[config.mk]
export PLATFORM = asap7
export DESIGN_NAME = state_sequencer
export DESIGN_NICKNAME = d
export VERILOG_FILES = /design/src/rtl/ctrl_pkg.sv /design/src/rtl/opcode_class_decode.sv /design/src/rtl/state_sequencer.sv
export SDC_FILE = /design/constraint.sdc
export NUM_CORES = 1
export LEC_CHECK = 0
export BUFFER_PORTS_ARGS = -buffer_cell BUFx2_ASAP7_75t_R
export CAP_MARGIN = 20
export CORE_UTILIZATION = 54
export CORNER = BC
export DETAILED_ROUTE_END_ITERATION = 12
export PLACE_DENSITY = 0.87
export SLEW_MARGIN = 5
export SYNTH_ARGS = -nofsm -noshare
export SYNTH_HDL_FRONTEND = slang
export SYNTH_SLANG_ARGS = --single-unit
[constraint.sdc]
# times in ps, capacitances in fF
create_clock -name CLK -period 170 [get_ports CLK]
set_input_delay 17 -clock CLK [delete_from_list [all_inputs] [get_ports CLK]]
set_output_delay 17 -clock CLK [all_outputs]
set_load 1 [all_outputs]
[src/rtl/ctrl_pkg.sv]
// Shared control-unit definitions: state encoding, opcode values and opcode classes.
package ctrl_pkg;

  typedef enum logic [2:0] {
    S_IF   = 3'b000,
    S_ID   = 3'b001,
    S_EXE  = 3'b010,
    S_WB   = 3'b011,
    S_MEM  = 3'b100,
    S_HALT = 3'b111
  } state_t;

  localparam logic [5:0] OP_ADD   = 6'b000000;
  localparam logic [5:0] OP_SUB   = 6'b000001;
  localparam logic [5:0] OP_ADDIU = 6'b000010;
  localparam logic [5:0] OP_AND   = 6'b010000;
  localparam logic [5:0] OP_ANDI  = 6'b010001;
  localparam logic [5:0] OP_OR    = 6'b010010;
  localparam logic [5:0] OP_SLL   = 6'b011000;
  localparam logic [5:0] OP_SLT   = 6'b100110;
  localparam logic [5:0] OP_SLTI  = 6'b100111;
  localparam logic [5:0] OP_SW    = 6'b110000;
  localparam logic [5:0] OP_LW    = 6'b110001;
  localparam logic [5:0] OP_BEQ   = 6'b110100;
  localparam logic [5:0] OP_BNE   = 6'b110101;
  localparam logic [5:0] OP_BLTZ  = 6'b110110;
  localparam logic [5:0] OP_J     = 6'b111000;
  localparam logic [5:0] OP_HALT  = 6'b111111;

  typedef enum logic [2:0] {
    CLS_ALU,
    CLS_STORE,
    CLS_LOAD,
    CLS_BRANCH,
    CLS_JUMP,
    CLS_HALT,
    CLS_ILLEGAL
  } op_class_t;

endpackage

[src/rtl/opcode_class_decode.sv]
// Purely combinational opcode to instruction-class decoder.
module opcode_class_decode
  import ctrl_pkg::*;
(
  input  logic [5:0] Opcode,
  output op_class_t  OpClass
);

  always_comb begin
    OpClass = CLS_ILLEGAL;
    unique case (Opcode)
      OP_ADD, OP_SUB, OP_ADDIU, OP_AND, OP_ANDI,
      OP_OR, OP_SLL, OP_SLT, OP_SLTI:  OpClass = CLS_ALU;
      OP_SW:                           OpClass = CLS_STORE;
      OP_LW:                           OpClass = CLS_LOAD;
      OP_BEQ, OP_BNE, OP_BLTZ:         OpClass = CLS_BRANCH;
      OP_J:                            OpClass = CLS_JUMP;
      OP_HALT:                         OpClass = CLS_HALT;
      default:                         OpClass = CLS_ILLEGAL;
    endcase
  end

endmodule

[src/rtl/state_sequencer.sv]
// Multi-cycle control-unit state register and next-state logic.
// Optional performance counters are enabled by defining STATE_SEQ_PERF_CNT_EN.
module state_sequencer
  import ctrl_pkg::*;
#(
  parameter int CNT_W = 32
) (
  input  logic             CLK,
  input  logic             Reset,
  input  logic [5:0]       Opcode,
  input  logic             Stall,
  output logic [2:0]       State,
  output logic             InsDone,
  output logic             Halted,
  output logic             Illegal
`ifdef STATE_SEQ_PERF_CNT_EN
  ,
  output logic [CNT_W-1:0] CycleCnt,
  output logic [CNT_W-1:0] InsCnt
`endif
);

  state_t    state, state_nxt;
  op_class_t op_class;
  logic      set_illegal;

  opcode_class_decode u_decode (
    .Opcode  (Opcode),
    .OpClass (op_class)
  );

  always_ff @(posedge CLK) begin
    if (Reset) begin
      state   <= S_IF;
      Illegal <= 1'b0;
    end else if (!Stall) begin
      state <= state_nxt;
      if (set_illegal) Illegal <= 1'b1;
    end
  end

  // Opcode is stable from ID onward, so the live decode steers ID/EXE/MEM directly.
  always_comb begin
    state_nxt   = state;
    InsDone     = 1'b0;
    set_illegal = 1'b0;
    if (!Stall) begin
      case (state)
        S_IF: state_nxt = S_ID;
        S_ID: begin
          unique case (op_class)
            CLS_ALU, CLS_LOAD, CLS_STORE, CLS_BRANCH: state_nxt = S_EXE;
            CLS_JUMP: begin
              state_nxt = S_IF;
              InsDone   = 1'b1;
            end
            CLS_HALT: begin
              state_nxt = S_HALT;
              InsDone   = 1'b1;
            end
            default: begin
              state_nxt   = S_IF;
              InsDone     = 1'b1;
              set_illegal = 1'b1;
            end
          endcase
        end
        S_EXE: begin
          unique case (op_class)
            CLS_ALU:              state_nxt = S_WB;
            CLS_LOAD, CLS_STORE:  state_nxt = S_MEM;
            CLS_BRANCH: begin
              state_nxt = S_IF;
              InsDone   = 1'b1;
            end
            default:              state_nxt = S_IF;
          endcase
        end
        S_MEM: begin
          unique case (op_class)
            CLS_LOAD:  state_nxt = S_WB;
            CLS_STORE: begin
              state_nxt = S_IF;
              InsDone   = 1'b1;
            end
            default:   state_nxt = S_IF;
          endcase
        end
        S_WB: begin
          state_nxt = S_IF;
          InsDone   = 1'b1;
        end
        S_HALT: state_nxt = S_HALT;
        default: begin
          state_nxt   = S_IF;
          set_illegal = 1'b1;
        end
      endcase
    end
  end

  assign State  = state;
  assign Halted = (state == S_HALT);

`ifdef STATE_SEQ_PERF_CNT_EN
  always_ff @(posedge CLK) begin
    if (Reset) begin
      CycleCnt <= '0;
      InsCnt   <= '0;
    end else if (!Stall) begin
      CycleCnt <= CycleCnt + 1'b1;
      if (InsDone) InsCnt <= InsCnt + 1'b1;
    end
  end
`endif

endmodule

# Yosys cells after proc, flatten, opt, wreduce, memory -nomap -nowiden
# Memory sizes are Yosys's and may differ from the RTL's.
# Index checks and enable logic that the tools add are counted.
# word_totals
regBits	4
latch_bits	0
mem_bits_rw	0
rom_bits	192
in_bits	9
out_inout_bits	6
wordCells	33
n_memories	1
# classes
add_sub_neg	0
n_mul	0
div	0
n_lt_le_gt_ge	0
n_eq_ne	10
n_shift	0
mux	12
bitwise_logic	1
reduce_logical	7
# mem_list
memory	words	word_bits	read_ports	rd_clocked_by_memory_dff	write_ports	line_no	source
(no name shown)	64	3	1	0	0	opcode_class_decode.sv:11	unique case (Opcode)
# ops
op	n
case mux 3 bit (5 select lines)	1
== test 3 x 2 -> 1 bit, second input constant	4
== test 3 bit, second input constant	4
case mux 3 bit (2 select lines)	2
== test 3 x 1 -> 1 bit, second input constant	2
zero test 3 bit	2
2-to-1 mux 1 bit	6
OR reduction 6 bit	1
OR reduction 5 bit	1
case mux 1 bit (4 select lines)	1
OR reduction 4 bit	1
2-to-1 mux 2 bit	1
case mux 1 bit (2 select lines)	1
AND reduction 2 bit	1
OR reduction 2 bit	1
inverter 1 bit	1

# Depth between registers and ports, before layout
# Gate-level depths: netlist of run 1.
# An unclocked memory read counts as a cell.
# logic_depth
ltp_word	7
ltp_mapped	7
ltp_nobuf	6

# By module
# Synthesis of run 1 repeated with hierarchy kept, for this count alone.
# unflattened
hier_cells	71
area_unflattened_um2	8.165
# by_module_without_submodules
module	instances	cells_each	area_per_inst_um2	seq_area_each_um2
state_sequencer	1	49	5.628	1.166
opcode_class_decode	1	22	2.537	0.000

# Worst setup path before layout of run 1
# OpenSTA, ideal clock, no wires.
# synth_path
path_type	reg-to-reg
startpoint	reg state[0] (netlist: State[0])
endpoint	reg state[0] (netlist: State[0])
setup_ps	15.1
arrival_ps	149.7
required_time_ps	154.9
slack_ps	5.2
stages_incl_launch_ff	7
path_buffers	1
synth_period_minus_slack_ps	164.8
cell_sequence	DFFHQNx1 BUFx2 INVx1 AND3x1 AND4x1 AO21x1 OA31x2
# synth_via
elab_chain_cells	2
word_cells_on_any_way	6
classes_between	eq/ne: 4; mux: 1; reduce/logical: 1
# synth_lines
item	line_no	source
start, declared	state_sequencer.sv:23	state_t state, state_nxt;
start signal, assigned	state_sequencer.sv:37	state <= state_nxt;
== test 3 bit, or another cell as far along	state_sequencer.sv:48	case (state)
case mux 3 bit (5 select lines) (*)	state_sequencer.sv:48	
# Mark *: on every way between the ends. The rest lies on a longest branch, timed or not.
# A chain may end at the register's enable or synchronous reset.

# Final worst setup path of run 1
# layout_path
startpoint	reg state[2] (netlist: State[2])
endpoint	out InsDone
# layout_via
elab_chain_cells	3
word_cells_on_any_way	6
classes_between	eq/ne: 4; mux: 2
# layout_lines
item	line_no	source
== test 3 x 2 -> 1 bit, or another cell as far along	state_sequencer.sv:48	
case mux 1 bit (4 select lines) (*)	state_sequencer.sv:48	
2-to-1 mux 1 bit (*)	state_sequencer.sv:47	if (!Stall) begin
end, declared	state_sequencer.sv:13	output logic InsDone,
# Marked as above.

==> results of run 1 <==
-- metrics by stage --
step | hold slack, ps | cells
floorplan | 13.7 | 86
global placement | 32.1 | 138
detailed placement | 32.8 | 138
CTS | 4.90 | 147
global route | 3.79 | 149
finish | 4.82 | 149
-- per-layer routing --
| metal | track usage, % | vias to the layer above | wire length (um) |
|---|---|---|---|
| M7 | 0 | - | 0 |
| M6 | 0 | 0 | 0 |
| M5 | 3.88 | 0 | 7 |
| M4 | 2.36 | 8 | 18 |
| M3 | 18.4 | 47 | 120 |
| M2 | 14.9 | 471 | 70 |
| M1 | - | 375 | - |
-- area by class of cell --
type                       instances  share of cell area, %
tap                               30                   6.77
inverter                          11                   4.06
timing repair buffer              38                   24.7
multi-input combinational         63                   53.7
sequential                         4                   9.03
clock buffer                       3                   1.69
-- worst max path at each step --
stage	from	end	slack, ps	cells past startpoint
2_1_floorplan	State[0]	State[0]	5	6
3_3_place_gp	Opcode[2]	State[0]	-4	7
3_5_place_dp	Opcode[2]	State[0]	-7	7
4_1_cts	State[2]	InsDone	-0.2	6
5_1_grt	State[2]	InsDone	-4	6
6_report	State[2]	InsDone	0.5	6
-- kinds of logic after synthesis --
group,after synthesis,share of synthesized area [%]
buffers and inverters,19,14.7
flip-flops,4,12.5
AND/OR/NAND/NOR,36,37.1
AO/OA/AOI/OAI,27,35.7
-- registers in the layout (all words and copies together), names as in the netlist --
register and count:
State 3, Illegal 1
-- critical path, stage by stage, from the launching register on --
cell and delay, ps:
DFFHQNx1 42, INVx1 13, AND3x1 16, OA211x2 28, INVx2 6, AOI21x1 6, BUFx3 14
-- cells in the mapped netlist, types with 3 or more instances --
library cell and number:
OR3x1 5, AND4x1 3, NOR2x1 5, AND3x1 7, OA21x2 8, AOI21x1 4, AO21x1 6, INVx1 9
AND5x1 3, DFFHQNx1 4, AND2x2 6, BUFx6f 3, BUFx2 3
-- report_power, final --
part           switching [mW]  internal, mW  total, mW
logic                  0.0380        0.0424     0.0804
registers             0.00194        0.0386     0.0406
clock network          0.0161        0.0233     0.0393
total                  0.0560         0.104      0.160
-- what timing repair did --
| action | CTS | global route |
|---|---|---|
| setup buffers | 6 | 2 |
| pin swaps | 5 | 2 |
| gates resized for setup | 6 | 2 |
| setup endpoints to repair | 1 | 1 |
==> flow_summary_export.csv, run 1 <==
group,metric,value,unit
timing,relSlewSlack,88.1,%
critical_path,worst-r2r-cell-count,7,
layout,area_growth,38.6,%
synth,synth_nets,95,
synth,ys_seq_elements,4,
timing,skew,1.45,ps
hold_path,hold_start,"Reset",
grt,grt_start_max_net_pins,8,
layout,fin_util,77.7,%
layout,layout_common_cells,"BUFx3 (29), BUFx2 (12), INVx1 (8), OA21x2 (8), AND3x1 (7)",
cts,clockBufferDepth,2,
hold_path,hold_depth,2,
layout,multi_input_area,6.94,um^2
place,place_congestion,0.515,
cts,hold_buffers,0,
floorplanning,start_util,56.1,%
critical_path,reg2reg_to,"State[0]",
synth,synth.largest_area_cell,"DFFHQNx1",
layout,drive_gt1_share,54.6,%
critical_path,critPathKind,"register to output pin",
timing,worst_slew_pin_slew,38.0,ps
timing,min_period,170,ps
cts,clock_latency,26,ps
floorplanning,io_pins,15,
timing,drv_slew,0,
detailed_routing,dr.pass1.iters,2,
synth,syn_avg_cell_area,0.108,um^2
detailed_routing,post_drt_via_cell_ratio,6.05,
place,dp.final_hpwl,171,um
synth,yosysUniqueCellTypes,28,
timing,hold_viol_final,0,
timing,timing.fmax,5900,MHz
synth,seq_area_frac_synth,12.5,%
detailed_routing,dr.first_iter.drc_count,15,
layout,finish.instance_area,12.9,um^2
critical_path,crit_path_end_kind,"output pin",
synth,syn_inst,86,
cts,h-tree-depth,1,
detailed_routing,drt_wl_total,217,um
place,placed_area,11.8,um^2
synth,async_flop_share,0,%
run_status,status,"finished, final reports clean",
cts,numCtsBuffers,3,
critical_path,cp.required,153,ps
detailed_routing,antenna_left,0,
critical_path,cp-start-kind,"register",
floorplanning,die-area,37.9,um^2
critical_path,r2r-start,"State[2]",
grt,first_global_vias,874,
floorplanning,num_rows,15,
flow_run,cap_violations,0,
synth,yosysWarnings,1,
grt,groute.usage.overall,8.17,%
critical_path,path_max_fanout,3,
layout,fillers,93,
layout,antennaDiodeCount,0,
critical_path,r2r_slack,5,ps
synth,netlist.area_leader.share,12.5,%
timing,fin_setup_tns,0,ps
pwr,vdd_drop_max,4.83,mV
floorplanning,die_w,6.15,um
grt,grt_pass1_wl,370,um
hold_path,min_to,"Illegal",
timing,setup_viol,0,
hold_path,worstHoldPathType,"input pin to register",
timing,rsz0062_at_grt,"true",
cts,cts-root-buf,"BUFx2",
place,dp_slack,-6.80,ps
layout,mostFrequentLayoutCell,"BUFx3",
layout,seq_area,1.17,um^2
critical_path,arrival,153,ps
grt,overflow,0,
detailed_routing,wl_per_cell,1.46,um
detailed_routing,vias,901,
pwr,totalPowerFinal,160,uW
floorplanning,coreArea,16.6,um^2
cts,clkTransAtPathRegs,8,ps
pwr,power_density,12400,nW/um^2
timing,fin_crit_sh,99.7,%
pwr,leakagePower,8.64,nW
timing,worst_slack,0.487,ps
detailed_routing,drc,0,
synth,synthFlopType,"DFFHQNx1",
place,portBuffers,14,
synth,synth_area_leaders,"DFFHQNx1 (13%), OA21x2 (8.8%), AND3x1 (6.6%), AND2x2 (5.6%), AO21x1 (5.6%)",
floorplanning,die_h,6.15,um
synth,synth_area,9.32,um^2
layout,nNetsFinal,130,
cts,cts_tree,"done",
cts,cts_num_sinks,4,
Note: power is estimated with default switching activity, not from simulation.
==> inputs of run 2 (changes only) <==
CELL_PAD_IN_SITES_DETAIL_PLACEMENT = 0   (was not set)
CELL_PAD_IN_SITES_GLOBAL_PLACEMENT = 1   (was not set)
CORE_ASPECT_RATIO = 1.2   (was not set)
CORE_UTILIZATION = 41   (was 54)
==> run 2 against run 1 <==
The flow now finishes with violations (setup timing). Clock power decreased by 5.6%. Maximum frequency fell by 0.31%. Non-clock buffer count shrank 3. Sequential power grew 2%. Critical path depth grew 2. Die area is 21% higher. Setup slack worse by 0.52 ps. Final cell count increased by 3.4%. Critical path type is now input pin to output pin. Critical endpoint unchanged.
==> flow_summary_export.csv, run 2 (synthesized netlist as in run 1, its figures left out) <==
group,metric,value,unit
cts,clockBufferDepth,2,
layout,drive_gt1_share,56.0,%
floorplanning,die_w,6.35,um
detailed_routing,drc,0,
cts,cts_tree,"done",
detailed_routing,post_drt_via_cell_ratio,5.77,
floorplanning,num_rows,19,
pwr,totalPowerFinal,156,uW
pwr,vdd_drop_max,5.94,mV
critical_path,cp-start-kind,"input pin",
layout,finish.instance_area,13.1,um^2
timing,rsz0062_at_grt,"true",
cts,cts_num_sinks,4,
grt,first_global_vias,888,
layout,layout_common_cells,"BUFx3 (21), BUFx2 (13), OA21x2 (8), INVx1 (7), AND3x1 (7)",
detailed_routing,vias,889,
cts,cts-root-buf,"BUFx2",
place,dp.final_hpwl,163,um
place,place_congestion,0.491,
critical_path,critPathLaunch,"Opcode[5]",
detailed_routing,wl_m3,119,um
layout,area_growth,40.7,%
grt,groute.usage.overall,5.80,%
run_status,status,"finished with violations",
timing,drv_slew,0,
detailed_routing,dr.first_iter.drc_count,31,
critical_path,cp.required,153,ps
pwr,leakagePower,8.61,nW
critical_path,r2r-start,"State[0]",
layout,fillers,136,
floorplanning,io_pins,15,
floorplanning,die-area,45.9,um^2
grt,grt_start_max_net_pins,9,
timing,relSlewSlack,90.4,%
place,portBuffers,14,
grt,grt_pass1_wl,347,um
floorplanning,start_util,42.0,%
flow_run,cap_violations,0,
timing,hold_viol_final,0,
layout,mostFrequentLayoutCell,"BUFx3",
critical_path,arrival,153,ps
cts,h-tree-depth,1,
timing,min_period,170,ps
detailed_routing,antenna_left,0,
timing,worst_slew_pin_slew,30.7,ps
detailed_routing,wl_m2,61,um
timing,timing.fmax,5880,MHz
floorplanning,die_h,7.22,um
layout,antennaDiodeCount,0,
floorplanning,coreArea,22.2,um^2
timing,setup_viol,1,
timing,fin_crit_sh,100,%
detailed_routing,dr.pass1.iters,2,
detailed_routing,drt_wl_total,200,um
hold_path,hold_start,"Reset",
run_status,violations,"setup timing",
critical_path,crit_path_end_kind,"output pin",
grt,overflow,0,
timing,whs,5.99,ps
hold_path,worstHoldPathType,"input pin to register",
timing,worst_slack,-0.0370,ps
detailed_routing,wl_per_cell,1.30,um
place,placed_area,11.9,um^2
pwr,power_density,11900,nW/um^2
timing,skew,0.686,ps
critical_path,path_max_fanout,5,
layout,nNetsFinal,127,
critical_path,critPathKind,"input pin to output pin",
detailed_routing,m4RoutedLength,13,um
cts,clock_latency,25,ps
layout,largest_reg_flops,3,
cts,clkTransAtPathRegs,7,ps
cts,numCtsBuffers,3,
[run 2: cell types whose count changed in the layout (fill, tap and decap cells not counted), sizes merged]
cell  previous run  this run
BUF             41        38
[run 2: where the power goes]
group	internal [mW]	switching, mW
logic	0.0408	0.0364
clock network	0.0232	0.0138
registers	0.0389	0.00272
total	0.103	0.0530
[run 2: timing repair]
| item | in CTS | in global routing |
|---|---|---|
| setup buffers | 7 | 1 |
| pin swaps | 2 | 2 |
| endpoints found under the hold margin | 0 | 0 |
| endpoints found under the setup margin | 1 | 2 |
| hold buffers | 0 | 0 |
| resized for setup | 12 | 1 |
[run 2: worst max-delay path, stage by stage]
cell	delay (ps)
BUFx4f	15
AND3x4	22
OA21x2	19
OA31x2	20
OR3x1	20
AO21x1	16
AOI21x1	8
BUFx2	15
[run 2: area by class of cell]
cell class	instances	area (um^2)	share of cell area (%)
tap	38	1.11	8.45
clock buffer	3	0.219	1.67
timing repair buffer	35	3.06	23.4
inverter	11	0.539	4.12
multi-input combinational	63	7.00	53.4
sequential	4	1.18	9.01
[run 2: final timing paths]
kind | cells past startpoint | slack, ps | to
max reg2reg | 5 | 20 | State[0]
min | 2 | 6 | Illegal
max | 8 | -0.04 | InsDone
min reg2reg | 1 | 46 | Illegal
[run 2: routing by layer]
metal | share of wire [%] | vias to the layer above | track usage (%)
M1 | - | 369 | -
M2 | 31 | 472 | 8.25
M3 | 60 | 40 | 15.3
M4 | 6.5 | 8 | 1.62
M5 | 2.5 | 0 | 2.60
M6 | 0 | 0 | 0
M7 | 0 | - | 0
[run 2: per-stage QoR]
| stage | util (%) | setup TNS [ps] | std cells | setup slack, ps |
|---|---|---|---|---|
| after floorplan | - | 0 | 86 | 5.19 |
| after global placement | 53.6 | -21.0 | 144 | -6.06 |
| after detailed placement | 53.6 | -25.6 | 144 | -7.08 |
| after CTS | 59.1 | 0 | 154 | 0.176 |
| after global routing | 59.1 | -3.55 | 154 | -3.55 |
| final | 59.1 | -0.0370 | 154 | -0.0370 |
==> inputs of run 3 (changes only) <==
BUFFER_PORTS_ARGS = -buffer_cell BUFx4_ASAP7_75t_R   (was -buffer_cell BUFx2_ASAP7_75t_R)
==> run 3 against run 2 <==
The run now ends clean. Utilization is 5.5 points higher. Final cell count is 5.8% higher. Total power is 7.7% higher. Setup slack better by 3.5 ps. Non-clock buffer count is 9 higher. Largest power group unchanged.
==> flow_summary_export.csv, run 3 (synthesized netlist as in run 1, its figures left out) <==
group,metric,value,unit
grt,grt_pass1_wl,359,um
floorplanning,die_w,6.35,um
place,place_congestion,0.471,
cts,clockBufferDepth,2,
critical_path,cp-start-kind,"input pin",
critical_path,critPathLaunch,"Opcode[5]",
run_status,status,"finished, final reports clean",
critical_path,cp_slowest_cell,"OR3x1",
timing,whs,6.93,ps
flow_run,cap_violations,0,
grt,groute.usage.overall,5.99,%
critical_path,r2r-start,"State[0]",
detailed_routing,dr.pass1.iters,2,
timing,hold_viol_final,0,
cts,cts_num_sinks,4,
grt,overflow,0,
grt,use_m2,9.62,%
critical_path,cp.depth,8,
layout,antennaDiodeCount,0,
critical_path,max_stage_delay,21,ps
critical_path,reg2reg_to,"State[0]",
cts,h-tree-depth,1,
grt,grt_start_max_net_pins,8,
cts,hold_buffers,0,
detailed_routing,wl_per_cell,1.28,um
cts,clock_latency,25,ps
critical_path,arrival,150,ps
place,dp.final_hpwl,169,um
floorplanning,num_rows,19,
layout,largest_reg_flops,3,
cts,numCtsBuffers,3,
critical_path,crit_path_end_kind,"output pin",
timing,skew,0.798,ps
timing,drv_slew,0,
critical_path,critPathTopFamily,"compound AO/OA/AOI/OAI gates",
grt,busiest_layer,"M3",
layout,layout_common_cells,"BUFx3 (30), BUFx4 (9), OA21x2 (8), INVx1 (7), AND3x1 (7)",
layout,area_growth,53.7,%
cts,cts-root-buf,"BUFx2",
layout,mostFrequentLayoutCell,"BUFx3",
critical_path,critPathBufInv,2,
critical_path,critPathKind,"input pin to output pin",
place,portBuffers,14,
timing,relSlewSlack,90.2,%
timing,timing.fmax,6010,MHz
pwr,vdd_drop_max,4.54,mV
cts,cts_tree,"done",
place,placed_area,12.7,um^2
hold_path,worstHoldPathType,"input pin to register",
cts,clkTransAtPathRegs,7,ps
grt,grt_util_m3,14.6,%
layout,nNetsFinal,136,
critical_path,crit_chain,"BUFx6f, AND3x4, OA21x2, OA31x2, OR3x1, AO21x1, AOI21x1, BUFx4f",
layout,seq_area,1.18,um^2
detailed_routing,vias,924,
pwr,power_density,11700,nW/um^2
detailed_routing,dr.first_iter.drc_count,15,
detailed_routing,drt_wl_total,209,um
layout,fillers,116,
critical_path,worst-r2r-cell-count,6,
critical_path,path_max_fanout,5,
timing,worst_slew_pin_slew,31.5,ps
floorplanning,coreArea,22.2,um^2
layout,drive_gt1_share,58.4,%
grt,first_global_vias,914,
detailed_routing,antenna_left,0,
detailed_routing,post_drt_via_cell_ratio,5.67,
floorplanning,start_util,42.0,%
timing,rsz0062_at_grt,"true",
pwr,leakagePower,9.80,nW
timing,min_period,167,ps
critical_path,r2r_slack,7,ps
detailed_routing,drc,0,
layout,multi_input_area,6.94,um^2
floorplanning,die_h,7.22,um
timing,fin_crit_sh,98.0,%
grt,gr-usage-m4,1.53,%
layout,finish.instance_area,14.3,um^2
floorplanning,die-area,45.9,um^2
timing,setup_viol,0,
critical_path,cp-endpoint,"InsDone",
critical_path,cp.required,153,ps
floorplanning,io_pins,15,
-- run 3: worst min-delay path by stage --
stage | to | startpoint | depth (start not counted)
global route | Illegal | Reset | 2
global placement | Illegal | Reset | 2
floorplan | Illegal | Reset | 1
finish | Illegal | Reset | 2
detailed placement | Illegal | Reset | 2
CTS | Illegal | Reset | 2
-- run 3: final cells by class --
type	instances	share of cell area, %
Sequential cell	4	8.25
Tap cell	38	7.74
Clock buffer	3	1.53
Inverter	11	3.77
Multi-Input combinational cell	63	48.5
Timing Repair Buffer	44	30.2
-- run 3: worst reg2reg max path, stage by stage, from the launching register on --
cell and delay [ps]:
DFFHQNx1 44, INVx1 14, BUFx3 14, AND3x1 20, AND4x1 23, AO21x1 17
OA31x2 21
-- run 3: where the power goes --
group / internal (mW) / switching, mW / leakage, nW
Clock: 0.0232 / 0.0142 / 0.130
Sequential: 0.0389 / 0.00265 / 0.690
Combinational: 0.0511 / 0.0379 / 8.98
-- run 3: per-layer routing --
metal / share of wire [%] / up-vias / wire (um)
M4: 6.2 / 12 / 13
M6: 0 / 0 / 0
M2: 30 / 480 / 62
M7: 0 / - / 0
M5: 4.3 / 2 / 9
M3: 59 / 43 / 123
M1: - / 387 / -
-- run 3: per-stage QoR --
stage,util (%),TNS (ps),power [mW],setup WS [ps],cells
2_1_floorplan,-,0,0.0942,5.19,86
3_3_place_gp,57.5,-18.5,0.119,-6.42,150
3_5_place_dp,57.5,-22.8,0.119,-8.00,150
4_1_cts,62.1,0,0.163,0.536,159
5_1_grt,64.6,-1.24,0.173,-1.24,163
6_report,64.6,0,0.168,3.48,163
-- run 3: what timing repair did --
| item | CTS | global route |
|---|---|---|
| endpoints found under the setup margin | 1 | 1 |
| pin swaps | 6 | 6 |
| gates resized for setup | 9 | 5 |
| setup buffers | 6 | 4 |
